[src/rtl/sq_bit_feeder_if.sv]
// ---------------------------------------------------------------------------
// sq_bit_feeder_if
// Groups the two streaming sides of the SQ bit feeder:
//   byte FIFO side : rdata (show-ahead head), rempty, rinc (pop)
//   SQ bit side    : bit_req (request), fetch (transfer strobe), bit_data
// `bit` is a reserved word in SystemVerilog, so the SQ bit line is carried
// as bit_data.
// Modports:
//   master - the feeder: consumes FIFO bytes, produces bits for SQ
//   slave  - the environment: FIFO plus SQ decoder
// ---------------------------------------------------------------------------
interface sq_bit_feeder_if;
  logic [7:0] rdata;
  logic       rempty;
  logic       rinc;
  logic       bit_req;
  logic       fetch;
  logic       bit_data;

  modport master (
    input  rdata,
    input  rempty,
    output rinc,
    input  bit_req,
    output fetch,
    output bit_data
  );

  modport slave (
    output rdata,
    output rempty,
    input  rinc,
    output bit_req,
    input  fetch,
    input  bit_data
  );
endinterface

[src/rtl/sq_bit_feeder.sv]
// ---------------------------------------------------------------------------
// sq_bit_feeder
// Byte-to-bit serializer in front of the SQ symbol decoder. Packed bytes are
// popped from a show-ahead FIFO into a two-slot buffer (cur/nxt) and handed
// to SQ one bit per cycle. Each frame carries a bit budget; bits of a byte
// left over at frame end, or on an align request, are discarded so that
// every frame and every aligned point starts on a byte boundary.
//
// Ports:
//   clk, rst_n     clock, synchronous active-low reset
//   start          begin a frame (honoured only when idle)
//   frame_bits     frame length in bits, sampled with start
//   align          drop the rest of the current byte (running only)
//   bus            sq_bit_feeder_if.master: FIFO pop side and SQ bit side
//   busy           frame in progress
//   done           one-cycle end-of-frame pulse
//   bits_left      bits remaining in the current frame
//
// Build option:
//   SQ_FEED_MSB_FIRST_EN  when defined, bits leave each byte MSB-first;
//                         otherwise LSB-first (SQ encoder order).
// ---------------------------------------------------------------------------
module sq_bit_feeder (
  input  logic                   clk,
  input  logic                   rst_n,
  input  logic                   start,
  input  logic [15:0]            frame_bits,
  input  logic                   align,
  sq_bit_feeder_if.master        bus,
  output logic                   busy,
  output logic                   done,
  output logic [15:0]            bits_left
);

  typedef enum logic [0:0] {
    ST_IDLE = 1'b0,
    ST_RUN  = 1'b1
  } state_t;

  state_t      state;
  state_t      state_nxt;

  // Two-slot byte buffer; idx is the next bit position inside cur.
  logic [7:0]  cur;
  logic [7:0]  nxt;
  logic        cur_v;
  logic        nxt_v;
  logic [2:0]  idx;

  logic [7:0]  cur_d;
  logic [7:0]  nxt_d;
  logic        cur_v_d;
  logic        nxt_v_d;
  logic [2:0]  idx_d;
  logic [15:0] bits_left_d;
  logic        busy_d;
  logic        done_d;

  logic        run;
  logic        fetch;
  logic        last_bit;
  logic        byte_end;
  logic        align_hit;
  logic        tail_drop;
  logic        cur_free;
  logic        rinc;
  logic        frame_go;
  logic        frame_nil;

  // Selects the outgoing bit of a byte at position i in the build's bit order.
  function automatic logic pick_bit(input logic [7:0] b, input logic [2:0] i);
`ifdef SQ_FEED_MSB_FIRST_EN
    pick_bit = b[3'd7 - i];
`else
    pick_bit = b[i];
`endif
  endfunction

  // Transfer qualification, byte retirement and FIFO pop decision.
  always_comb begin
    run       = (state == ST_RUN);
    fetch     = run & cur_v & bus.bit_req & (bits_left != 16'd0);
    last_bit  = fetch & (bits_left == 16'd1);
    byte_end  = fetch & (idx == 3'd7);
    // Align only matters on a partly used byte; at idx 0 nothing is dropped.
    align_hit = run & align & cur_v & (idx != 3'd0);
    // Last bit of the frame inside a byte: the byte tail is thrown away.
    tail_drop = last_bit & (idx != 3'd7);
    cur_free  = byte_end | align_hit | tail_drop;
    // Popping is allowed whenever a slot is, or becomes, free; gated by reset
    // so no byte is lost while the buffer is being cleared.
    rinc      = rst_n & ~bus.rempty & (~cur_v | ~nxt_v | cur_free);
    frame_go  = (state == ST_IDLE) & start & (frame_bits != 16'd0);
    frame_nil = (state == ST_IDLE) & start & (frame_bits == 16'd0);
  end

  // Frame FSM next state plus the registered busy/done values.
  always_comb begin
    state_nxt = state;
    done_d    = 1'b0;
    case (state)
      ST_IDLE: begin
        if (frame_go) begin
          state_nxt = ST_RUN;
        end else begin
          state_nxt = ST_IDLE;
        end
        done_d = frame_nil;
      end
      ST_RUN: begin
        if (last_bit) begin
          state_nxt = ST_IDLE;
        end else begin
          state_nxt = ST_RUN;
        end
        done_d = last_bit;
      end
      default: begin
        state_nxt = ST_IDLE;
        done_d    = 1'b0;
      end
    endcase
    busy_d = (state_nxt == ST_RUN);
  end

  // Slot refill: a freed cur takes nxt first, else the FIFO head; an empty
  // nxt behind a valid cur takes the FIFO head.
  always_comb begin
    cur_d   = cur;
    nxt_d   = nxt;
    cur_v_d = cur_v;
    nxt_v_d = nxt_v;
    if (cur_free) begin
      if (nxt_v) begin
        cur_d   = nxt;
        cur_v_d = 1'b1;
        if (rinc) begin
          nxt_d   = bus.rdata;
          nxt_v_d = 1'b1;
        end else begin
          nxt_v_d = 1'b0;
        end
      end else begin
        if (rinc) begin
          cur_d   = bus.rdata;
          cur_v_d = 1'b1;
        end else begin
          cur_v_d = 1'b0;
        end
      end
    end else if (!cur_v) begin
      if (rinc) begin
        cur_d   = bus.rdata;
        cur_v_d = 1'b1;
      end else begin
        cur_v_d = 1'b0;
      end
    end else begin
      if (!nxt_v && rinc) begin
        nxt_d   = bus.rdata;
        nxt_v_d = 1'b1;
      end else begin
        nxt_v_d = nxt_v;
      end
    end
  end

  // Bit index and frame budget; a freed byte always restarts at bit 0.
  always_comb begin
    if (cur_free) begin
      idx_d = 3'd0;
    end else if (fetch) begin
      idx_d = idx + 3'd1;
    end else begin
      idx_d = idx;
    end

    if (frame_go) begin
      bits_left_d = frame_bits;
    end else if (fetch) begin
      bits_left_d = bits_left - 16'd1;
    end else begin
      bits_left_d = bits_left;
    end
  end

  // FSM state register.
  always_ff @(posedge clk) begin
    if (!rst_n) begin
      state <= ST_IDLE;
    end else begin
      state <= state_nxt;
    end
  end

  // Byte buffer, counters and registered status outputs.
  always_ff @(posedge clk) begin
    if (!rst_n) begin
      cur       <= 8'd0;
      nxt       <= 8'd0;
      cur_v     <= 1'b0;
      nxt_v     <= 1'b0;
      idx       <= 3'd0;
      bits_left <= 16'd0;
      busy      <= 1'b0;
      done      <= 1'b0;
    end else begin
      cur       <= cur_d;
      nxt       <= nxt_d;
      cur_v     <= cur_v_d;
      nxt_v     <= nxt_v_d;
      idx       <= idx_d;
      bits_left <= bits_left_d;
      busy      <= busy_d;
      done      <= done_d;
    end
  end

  assign bus.rinc     = rinc;
  assign bus.fetch    = fetch;
  assign bus.bit_data = cur_v ? pick_bit(cur, idx) : 1'b0;

endmodule
[src/flat_wrapper.sv]
// flat-port wrapper written by rule: the top's interface ports become plain ports
module sq_bit_feeder_flat 
  (clk, rst_n, start, frame_bits, align, busy, done, bits_left, bus_rdata, bus_rempty, bus_rinc, bus_bit_req, bus_fetch, bus_bit_data);
  sq_bit_feeder_if bus_i ();
  input  logic clk;
  input  logic rst_n;
  input  logic start;
  input  logic [15:0] frame_bits;
  input  logic align;
  output logic busy;
  output logic done;
  output logic [15:0] bits_left;
  input wire logic [$bits(bus_i.rdata)-1:0] bus_rdata;
  input wire logic [$bits(bus_i.rempty)-1:0] bus_rempty;
  output wire logic [$bits(bus_i.rinc)-1:0] bus_rinc;
  input wire logic [$bits(bus_i.bit_req)-1:0] bus_bit_req;
  output wire logic [$bits(bus_i.fetch)-1:0] bus_fetch;
  output wire logic [$bits(bus_i.bit_data)-1:0] bus_bit_data;
  assign bus_i.rdata = bus_rdata;
  assign bus_i.rempty = bus_rempty;
  assign bus_rinc = bus_i.rinc;
  assign bus_i.bit_req = bus_bit_req;
  assign bus_fetch = bus_i.fetch;
  assign bus_bit_data = bus_i.bit_data;
  sq_bit_feeder u_core (.clk(clk), .rst_n(rst_n), .start(start), .frame_bits(frame_bits), .align(align), .bus(bus_i), .busy(busy), .done(done), .bits_left(bits_left));
endmodule
[config.mk]
export PLATFORM = ihp-sg13g2
export DESIGN_NAME = sq_bit_feeder_flat
export DESIGN_NICKNAME = d
export VERILOG_FILES = /design/src/rtl/sq_bit_feeder_if.sv /design/src/rtl/sq_bit_feeder.sv /design/src/flat_wrapper.sv
export SDC_FILE = /design/constraint.sdc
export NUM_CORES = 1
export LEC_CHECK = 0
export BUFFER_PORTS_ARGS = -buffer_cell sg13g2_buf_1
export CORE_MARGIN = 20
export CORE_UTILIZATION = 50
export DETAILED_ROUTE_END_ITERATION = 6
export PLACE_DENSITY = 0.75
export SLEW_MARGIN = 30
export SYNTH_ARGS = -nofsm -noshare
export SYNTH_HDL_FRONTEND = slang
export SYNTH_SLANG_ARGS = --single-unit
[constraint.sdc]
create_clock -name clk -period 1.3 [get_ports clk]
set_input_delay 0.13 -clock clk [delete_from_list [all_inputs] [get_ports clk]]
set_output_delay 0.13 -clock clk [all_outputs]
set_load 0.02 [all_outputs]
==> results.cfg, run 1 <==
[run_status]
status = finished, violations left
violations = negative setup slack

[setup_path]
worstPathArrival_ps = 1360
critPathRequiredTime_ps = 1170
worstPathMaxFanout = 5
cp-end-kind = output port
critPathLaunchType = flip-flop
rrSetupSlack_ps = -180
path_class = flip-flop to output port

[sta]
relSlewSlack_pct = 88.28
fin_crit_ps = 1489
min_period_over_period_pct = 114.5
rsz0062_at_grt = true
tns_ps = -3514
finClkSkew_ps = 9.632
drv_fanout = 0
hold_slack_ps = 83.00
hold_viol = 0
tightest_slew_ps = 293.8
finalMaxSlewViolations = 0
finalSetupViolations = 30
fmax_mhz = 671.8
setup_slack_ps = -188.6

[floorplan]
start_util_pct = 53.14
die_area_sq_um = 17370
pin_count = 51
tap_cells = 0
coreArea_sq_um = 7929
rows = 23
dieWidth_um = 131.8
die_h_um = 131.8

[drt]
dr.pass1.iters = 4
drc = 0
vias = 2353
routed_wl_um = 9124
routedWlPerCell_um = 21.62
viasPerCell = 5.576
drt_iter0_drc = 124
ant_nets = 0

[run]
cap_viol_max_count = 0

[clocking]
cts_buffers = 9
cts_tree = done
clock-sinks = 39
clockBufferDepth = 2
clk_latency_ps = 230
htreeDepth = 3
ctsRootBufferMaster = buf_4
clk_pin_slew_ps = 50

[yosys]
synth_area_leaders = dfrbpq_1 (45%), a21oi_1 (6.2%), a221oi_1 (4.5%)
ys_seq_area_share_pct = 45.35
yosys.area.top_type_share_pct = 45.35
ys_warn_count = 1
synth.largest_area_cell = dfrbpq_1
synthCells = 272
yosysUniqueCellTypes = 35
synth-seq-cells = 39
syn_avg_cell_area_sq_um = 15.49
synth_area_sq_um = 4213

[pwr]
total_leakage_power_uw = 0.1737
powerDensity_nw_per_um2 = 487.6
power_uw = 2742
ir_drop_uv = 4347

[grt]
antenna_found_initial = 0
overflow = 0
grt_pass1_vias = 2398
grt_pass1_wl_um = 14250
track_usage_pct = 7.314
grt_max_degree = 9

[layout]
drive_above_1_share_pct = 15.64
multi_input_comb_area_sq_um = 2128
layout.area.seq_sq_um = 1925
area_growth_pct = 33.51
fin_cells = 422
finalNetCount = 447
n_antenna_cell = 0
n_fill_cell = 387

[min_path]
hold_class = primary input to flip-flop

[place]
dp_hpwl_um = 7175
gp_congestion = 0.5006
dp_cells = 397
portBuffers = 50
## repair_timing
action,in CTS,in global routing
gates cloned,0,0
endpoints found under the setup margin,28,40
setup buffers,9,2
resized for setup,21,13
pin swaps,11,16
hold buffers,0,0
endpoints found under the hold margin,0,0
## cells by family after synthesis
family                    after synthesis  synth area share [%]
xor gates and xnor gates                5                 1.723
and+or+nand+nor                       106                 23.69
AOI/OAI and AO/OA                      70                 17.40
muxes                                  10                 5.254
buffers and inverters                  41                 6.417
other                                   1                0.1723
DFF                                    39                 45.35
## worst max-delay path, stage by stage, from the launching register on
cell	delay (ps)
dfrbpq_2	190
nor4_2	170
buf_1	120
and4_2	230
buf_1	110
buf_8	80
a21oi_2	60
buf_2	90
buf_8	80
## worst paths after layout
check                                         start       endpoint  cells after the start
worst min register to register        u_core.cur[0]  u_core.cur[0]                      2
worst min-delay path                   bus_rdata[4]  u_core.nxt[4]                      3
worst max-delay path            u_core.bits_left[6]      bus_fetch                      8
worst max register to register  u_core.bits_left[6]  u_core.cur[3]                      8
## state kept, by name, indices dropped and copies added (netlist names)
| register | flops |
|---|---|
| u_core.bits_left | 16 |
| u_core.cur | 8 |
| u_core.nxt | 8 |
| u_core.idx | 3 |
| u_core.cur_v | 1 |
| u_core.done | 1 |
| u_core.nxt_v | 1 |
| u_core.run | 1 |
## stage by stage
step                      utilization, %  setup WS, ps  area, sq um
final                              70.94        -188.6         5625
after global routing               70.94        -281.1         5625
after CTS                          70.11        -217.1         5559
after detailed placement           65.68        -132.4         5207
after global placement             65.68        -30.48         5207
after floorplan                        -        -39.56         4538
## area by class of cell
| class | count | share of cell area, % |
|---|---|---|
| Timing Repair Buffer | 111 | 17.19 |
| Clock buffer | 15 | 3.097 |
| Sequential cell | 39 | 34.23 |
| Clock inverter | 1 | 0.09677 |
| Multi-Input combinational cell | 191 | 37.84 |
| Tie cell | 39 | 5.032 |
| Inverter | 26 | 2.516 |
## routing by layer
layer / global-route usage, % / up-vias / routed length [um]
Metal5: 0 / - / 13
Metal4: 0.2430 / 3 / 381
Metal3: 11.51 / 53 / 3978
Metal2: 18.39 / 1038 / 4750
Metal1: - / 1259 / -
## report_power, final
group	total, uW	internal [uW]	switching, uW
sequential	1740	1710	28.2
combinational	410	169	241
clock	593	308	285
total	2740	2190	554
## cell usage after synthesis, drive strengths merged
| master | instances |
|---|---|
| mux4 | 2 |
| a21o | 4 |
| o21ai | 20 |
| tiehi | 1 |
| nor3 | 11 |
| nor2b | 6 |
| dfrbpq | 39 |
| nand2b | 1 |
| or4 | 1 |
| and3 | 3 |
| and2 | 6 |
| nand2 | 20 |
| inv | 26 |
| mux2 | 8 |
| a21oi | 30 |
| a221oi | 13 |
| and4 | 2 |
| buf | 15 |
| or2 | 5 |
| a22oi | 3 |
| or3 | 1 |
| nor4 | 8 |
| nor2 | 18 |
| xnor2 | 4 |
| nand3 | 10 |
| nand4 | 12 |
| xor2 | 1 |
| nand3b | 2 |
## placed cells by master, fill, tap and decap left out, drive strengths merged, types with 11 or more instances in the layout
master,Yosys,final
buf,15,126
tiehi,1,39
dfrbpq,39,39
a21oi,30,30
inv,26,27
o21ai,20,20
nand2,20,20
nor2,18,18
a221oi,13,13
nand4,12,12
nor3,11,11
No activity file was read; power rests on OpenSTA's default activity.
==> run 2: changes to the inputs <==
--- a/config.mk
+++ b/config.mk
@@ -5,11 +5,11 @@
 export SDC_FILE = /design/constraint.sdc
 export NUM_CORES = 1
 export LEC_CHECK = 0
-export BUFFER_PORTS_ARGS = -buffer_cell sg13g2_buf_1
 export CORE_MARGIN = 20
-export CORE_UTILIZATION = 50
+export CORE_UTILIZATION = 55
 export DETAILED_ROUTE_END_ITERATION = 6
-export PLACE_DENSITY = 0.75
+export DONT_BUFFER_PORTS = 1
+export PLACE_DENSITY = 0.71
 export SLEW_MARGIN = 30
 export SYNTH_ARGS = -nofsm -noshare
 export SYNTH_HDL_FRONTEND = slang
==> constraint.sdc (replaced) <==
create_clock -name clk -period 1.5 [get_ports clk]
set_input_delay 0.15 -clock clk [delete_from_list [all_inputs] [get_ports clk]]
set_output_delay 0.15 -clock clk [all_outputs]
set_load 0.02 [all_outputs]
==> run 2 against run 1 <==
Compared with the run above:
- the run still ends with negative setup slack unresolved
- global-route usage is 0.38 points higher
- critical path depth stayed put
- clock power shrank 25%
- clock skew is 5.8 ps lower
==> results.cfg, run 2 (synthesis results as in run 1) <==
[sta]
finalMaxSlewViolations = 0
finClkSkew_ps = 3.873
tightest_slew_ps = 297.1
rsz0062_at_grt = true
relSlewSlack_pct = 88.15
finalSetupViolations = 1
hold_viol = 0
min_period_over_period_pct = 100.4
setup_slack_ps = -5.571
fmax_mhz = 664.2
tns_ps = -5.571
hold_slack_ps = 24.80
drv_fanout = 0
fin_crit_ps = 1506

[clocking]
clk_latency_ps = 220
clock-sinks = 39
cts_buffers = 9
cts_tree = done
clk_pin_slew_ps = 40
htreeDepth = 3
ctsRootBufferMaster = buf_4
clockBufferDepth = 2

[run]
cap_viol_max_count = 0

[layout]
area_growth_pct = 17.53
layout_commonest_cell = buf_1
mostFrequentLayoutCells = buf_1 (40), tiehi (39), dfrbpq_1 (37), inv_1 (27), a21oi_1 (27)
multi_input_comb_area_sq_um = 2054
finalNetCount = 386
n_antenna_cell = 0
layout.area.seq_sq_um = 1914
largest_register_ffs = 16
reg.largest.list = u_core.bits_left: 16 flops, u_core.cur: 8 flops, u_core.nxt: 8 flops
final_core_util_pct = 68.16
n_fill_cell = 365
stdcell_area_sq_um = 4952
top_register = u_core.bits_left
drive_above_1_share_pct = 9.296

[drt]
viasPerCell = 6.149
ant_nets = 0
routedWlPerCell_um = 24.85
drt_iter0_drc = 72
routed_wl_um = 8820
drc = 0
metal3_length_um = 4143
dr.pass1.iters = 4
vias = 2183
wl_metal2_um = 4410
wl_metal4_um = 217

[place]
placed_cell_area_sq_um = 4665
gp_congestion = 0.5015
dp_hpwl_um = 7021
portBuffers = 0

[grt]
track_usage_pct = 7.689
antenna_found_initial = 0
grt_pass1_vias = 2239
overflow = 0
grt_max_degree = 12
grt_pass1_wl_um = 13470

[setup_path]
critPathRequiredTime_ps = 1580
critPathLaunchType = flip-flop
worstPathMaxFanout = 8
worstPathArrival_ps = 1580
cp-end-kind = flip-flop
path_class = flip-flop to flip-flop
r2r_cells = 8

[pwr]
swShare_pct = 19.12
p_switching_uw = 426.8
p_seq_share_pct = 67.3
ir_drop_uv = 4658
powerDensity_nw_per_um2 = 450.9
p_comb_share_pct = 12.7
total_leakage_power_uw = 0.1649
pwr-share-clk_pct = 20.0
power.internal_uw = 1806

[floorplan]
tap_cells = 0
coreArea_sq_um = 7265
dieWidth_um = 127.5
die_area_sq_um = 16260
pin_count = 51
start_util_pct = 57.99
die_h_um = 127.5
rows = 22

[min_path]
hold_class = primary input to flip-flop
whs_path_depth = 2

[run_status]
status = finished, violations left
violations = negative setup slack
## run 2: cell count changes in the layout (fill, tap and decap cells not counted), sizes merged
cell	previous run	this run
buf	126	58
dlygate4sd3	0	1
## run 2: layout make-up
type                            instances  area share [%]
Multi-Input combinational cell        191           41.48
Sequential cell                        39           38.66
Timing Repair Buffer                   50           8.538
Tie cell                               39           5.716
Inverter                               26           2.858
Clock buffer                            9           2.638
Clock inverter                          1          0.1099
## run 2: path summary, 6_finish.rpt
check                           slack, ps                   to           startpoint
worst max-delay path                   -6        u_core.cur[7]  u_core.bits_left[3]
worst min-delay path                   20  u_core.bits_left[6]                rst_n
worst max register to register         -6        u_core.cur[7]  u_core.bits_left[3]
worst min register to register        310        u_core.cur[2]        u_core.cur[2]
## run 2: worst max-delay path, stage by stage (launching register included)
cell,delay (ps)
dfrbpq_2,190
nor4_2,200
buf_1,110
and4_2,190
a21oi_1,150
nand3_1,110
buf_8,110
mux2_1,160
a221oi_1,150
## run 2: power groups by stage
stage / Combinational, uW / Sequential (uW) / Clock [uW]
final: 283 / 1500 / 446
after CTS: 273 / 1500 / 463
after global placement: 261 / 1520 / 0
after detailed placement: 264 / 1520 / 0
after floorplan: 168 / 1540 / 0
after global routing: 315 / 1510 / 508
## run 2: timing repair
action,4_1_cts,5_1_grt
endpoints found under the hold margin,0,2
setup buffers,5,6
pin swaps,5,13
endpoints found under the setup margin,12,23
gates resized for setup,6,8
hold buffers,0,1
## run 2: routing by layer
| layer | part of all wire, % | global-route usage [%] |
|---|---|---|
| Metal2 | 50 | 18.48 |
| Metal3 | 47 | 12.93 |
| Metal4 | 2.5 | 0 |
| Metal5 | 0.56 | 0 |
## run 2: metrics by stage
stage	std cells	power (uW)	worst slack, ps
after floorplan	310	1708	94.68
after global placement	334	1778	39.41
after detailed placement	334	1783	-47.38
after CTS	349	2238	1.310
after global routing	355	2328	-133.0
final	355	2233	-5.571
==> run 3: changes to the inputs <==
--- a/config.mk
+++ b/config.mk
@@ -10,6 +10,7 @@
 export DETAILED_ROUTE_END_ITERATION = 6
 export DONT_BUFFER_PORTS = 1
 export PLACE_DENSITY = 0.71
+export SKIP_CTS_REPAIR_TIMING = 1
 export SLEW_MARGIN = 30
 export SYNTH_ARGS = -nofsm -noshare
 export SYNTH_HDL_FRONTEND = slang
==> run 3 against run 2 <==
Compared with the run above:
- the run still ends with negative setup slack unresolved
- maximum frequency shrank 2.0%
- register-to-register slack lost 20 ps
- die area did not move
- global-route usage down 0.10 points
- hold slack got worse by 5.3 ps
- clock skew about the same
- wire length grew 0.19%
- non-clock buffer count decreased by 4
- power rose by 0.22%
- combinational power hardly changed
- sequential share of layout area decreased by 0.065 points
- sequential cell count is the same
- critical path type is now flip-flop to output port
- critical endpoint is now bus_rinc
- largest power group unchanged
==> results.cfg, run 3 (synthesis results as in run 1) <==
[run_status]
status = finished, violations left
violations = negative setup slack

[layout]
reg.largest.list = u_core.bits_left: 16 flops, u_core.cur: 8 flops, u_core.nxt: 8 flops
n_antenna_cell = 0
fin_cells = 351
n_fill_cell = 359
largest_register_ffs = 16
drive_above_1_share_pct = 9.972
layout_commonest_cell = tiehi
mostFrequentLayoutCells = tiehi (39), dfrbpq_1 (38), buf_1 (34), inv_1 (27), a21oi_1 (26)
top_register = u_core.bits_left
finalNetCount = 382
area_growth_pct = 17.61

[clocking]
clk_latency_ps = 230
cts_buffers = 9
ctsRootBufferMaster = buf_4
clk_pin_slew_ps = 40
cts_tree = done
clock-sinks = 39
htreeDepth = 3
clockBufferDepth = 2

[place]
gp_congestion = 0.5015
portBuffers = 0
dp_hpwl_um = 7021
dp_cells = 334

[sta]
tns_ps = -105.6
fmax_mhz = 650.9
finalMaxSlewViolations = 0
fin_crit_ps = 1536
rsz0062_at_grt = true
drv_fanout = 0
hold_viol = 0
relSlewSlack_pct = 87.76
finClkSkew_ps = 4.263
setup_slack_ps = -36.39
tightest_slew_ps = 307.0
finalSetupViolations = 5
min_period_over_period_pct = 102.4
hold_slack_ps = 19.49

[pwr]
ir_drop_uv = 4657
total_leakage_power_uw = 0.1660
powerDensity_nw_per_um2 = 451.6
power_uw = 2238

[setup_path]
critPathRequiredTime_ps = 1350
worstPathArrival_ps = 1390
worstPathMaxFanout = 3
cp-end-kind = output port
cp_top_family = simple AND/OR/NAND/NOR gates
critPathLaunchType = flip-flop
path_cells = nor4_2 > nand4_1 > o21ai_1 > buf_2 > nand2_2 > a21oi_2 > buf_8
cpPeakStageDelay_ps = 210
crit_buf_inv = 2
cpMaxStageDelayCell = nor4_2
path_class = flip-flop to output port

[floorplan]
die_area_sq_um = 16260
coreArea_sq_um = 7265
start_util_pct = 57.99
tap_cells = 0
pin_count = 51
die_h_um = 127.5
rows = 22
dieWidth_um = 127.5

[drt]
routedWlPerCell_um = 25.18
dr.pass1.iters = 4
viasPerCell = 6.171
routed_wl_um = 8837
vias = 2166
drt_iter0_drc = 72
drc = 0
ant_nets = 0

[run]
cap_viol_max_count = 0

[grt]
antenna_found_initial = 0
grt_pass1_wl_um = 13270
grt_pass1_vias = 2201
track_usage_pct = 7.588
grt_max_degree = 12
overflow = 0

[min_path]
hold_class = primary input to flip-flop
[run 3: worst register-to-register path, delay by kind of cell, from the launching register on]
| kind | cells | stage delay [ps] |
|---|---|---|
| and+or+nand+nor | 3 | 300 |
| DFF | 1 | 210 |
| buffers and inverters | 3 | 330 |
| AOI/OAI and AO/OA | 3 | 560 |
[run 3: through the flow]
step / cell area [sq um] / utilization [%] / setup WS [ps]
2_1_floorplan: 4489 / - / 94.68
3_3_place_gp: 4665 / 64.21 / 39.41
3_5_place_dp: 4665 / 64.21 / -47.38
4_1_cts: 4801 / 66.08 / -107.1
5_1_grt: 4955 / 68.21 / -143.5
6_report: 4955 / 68.21 / -36.39
[run 3: area by class of cell]
cell class	count	area, sq um	share of cell area [%]
clock buffers	9	130.6	2.636
clock inverters	1	5.443	0.1098
inverters	26	141.5	2.856
multi-input cells	191	2059	41.56
flip-flops and latches	39	1912	38.59
tie cells	39	283.0	5.712
repair buffers	46	422.8	8.532
[run 3: metal layers]
layer | up-vias | global-route usage (%) | wire length [um]
Metal4 | 2 | 0 | 151
Metal1 | 1125 | - | -
Metal3 | 38 | 12.84 | 4187
Metal5 | - | 0 | 6
Metal2 | 1001 | 18.13 | 4491
[run 3: path summary, 6_finish.rpt]
check / start / to / slack [ps] / depth (start not counted)
hold reg to reg: u_core.cur[2] / u_core.cur[2] / 310 / 2
setup reg to reg: u_core.idx[1] / u_core.nxt[5] / -30 / 9
hold / removal: rst_n / u_core.bits_left[6] / 20 / 2
setup / recovery: u_core.bits_left[6] / bus_rinc / -40 / 7
[run 3: report_power, final]
part / internal [uW] / total, uW / switching (uW)
Clock: 221 / 450 / 229
Combinational: 106 / 285 / 179
Sequential: 1480 / 1500 / 23.1
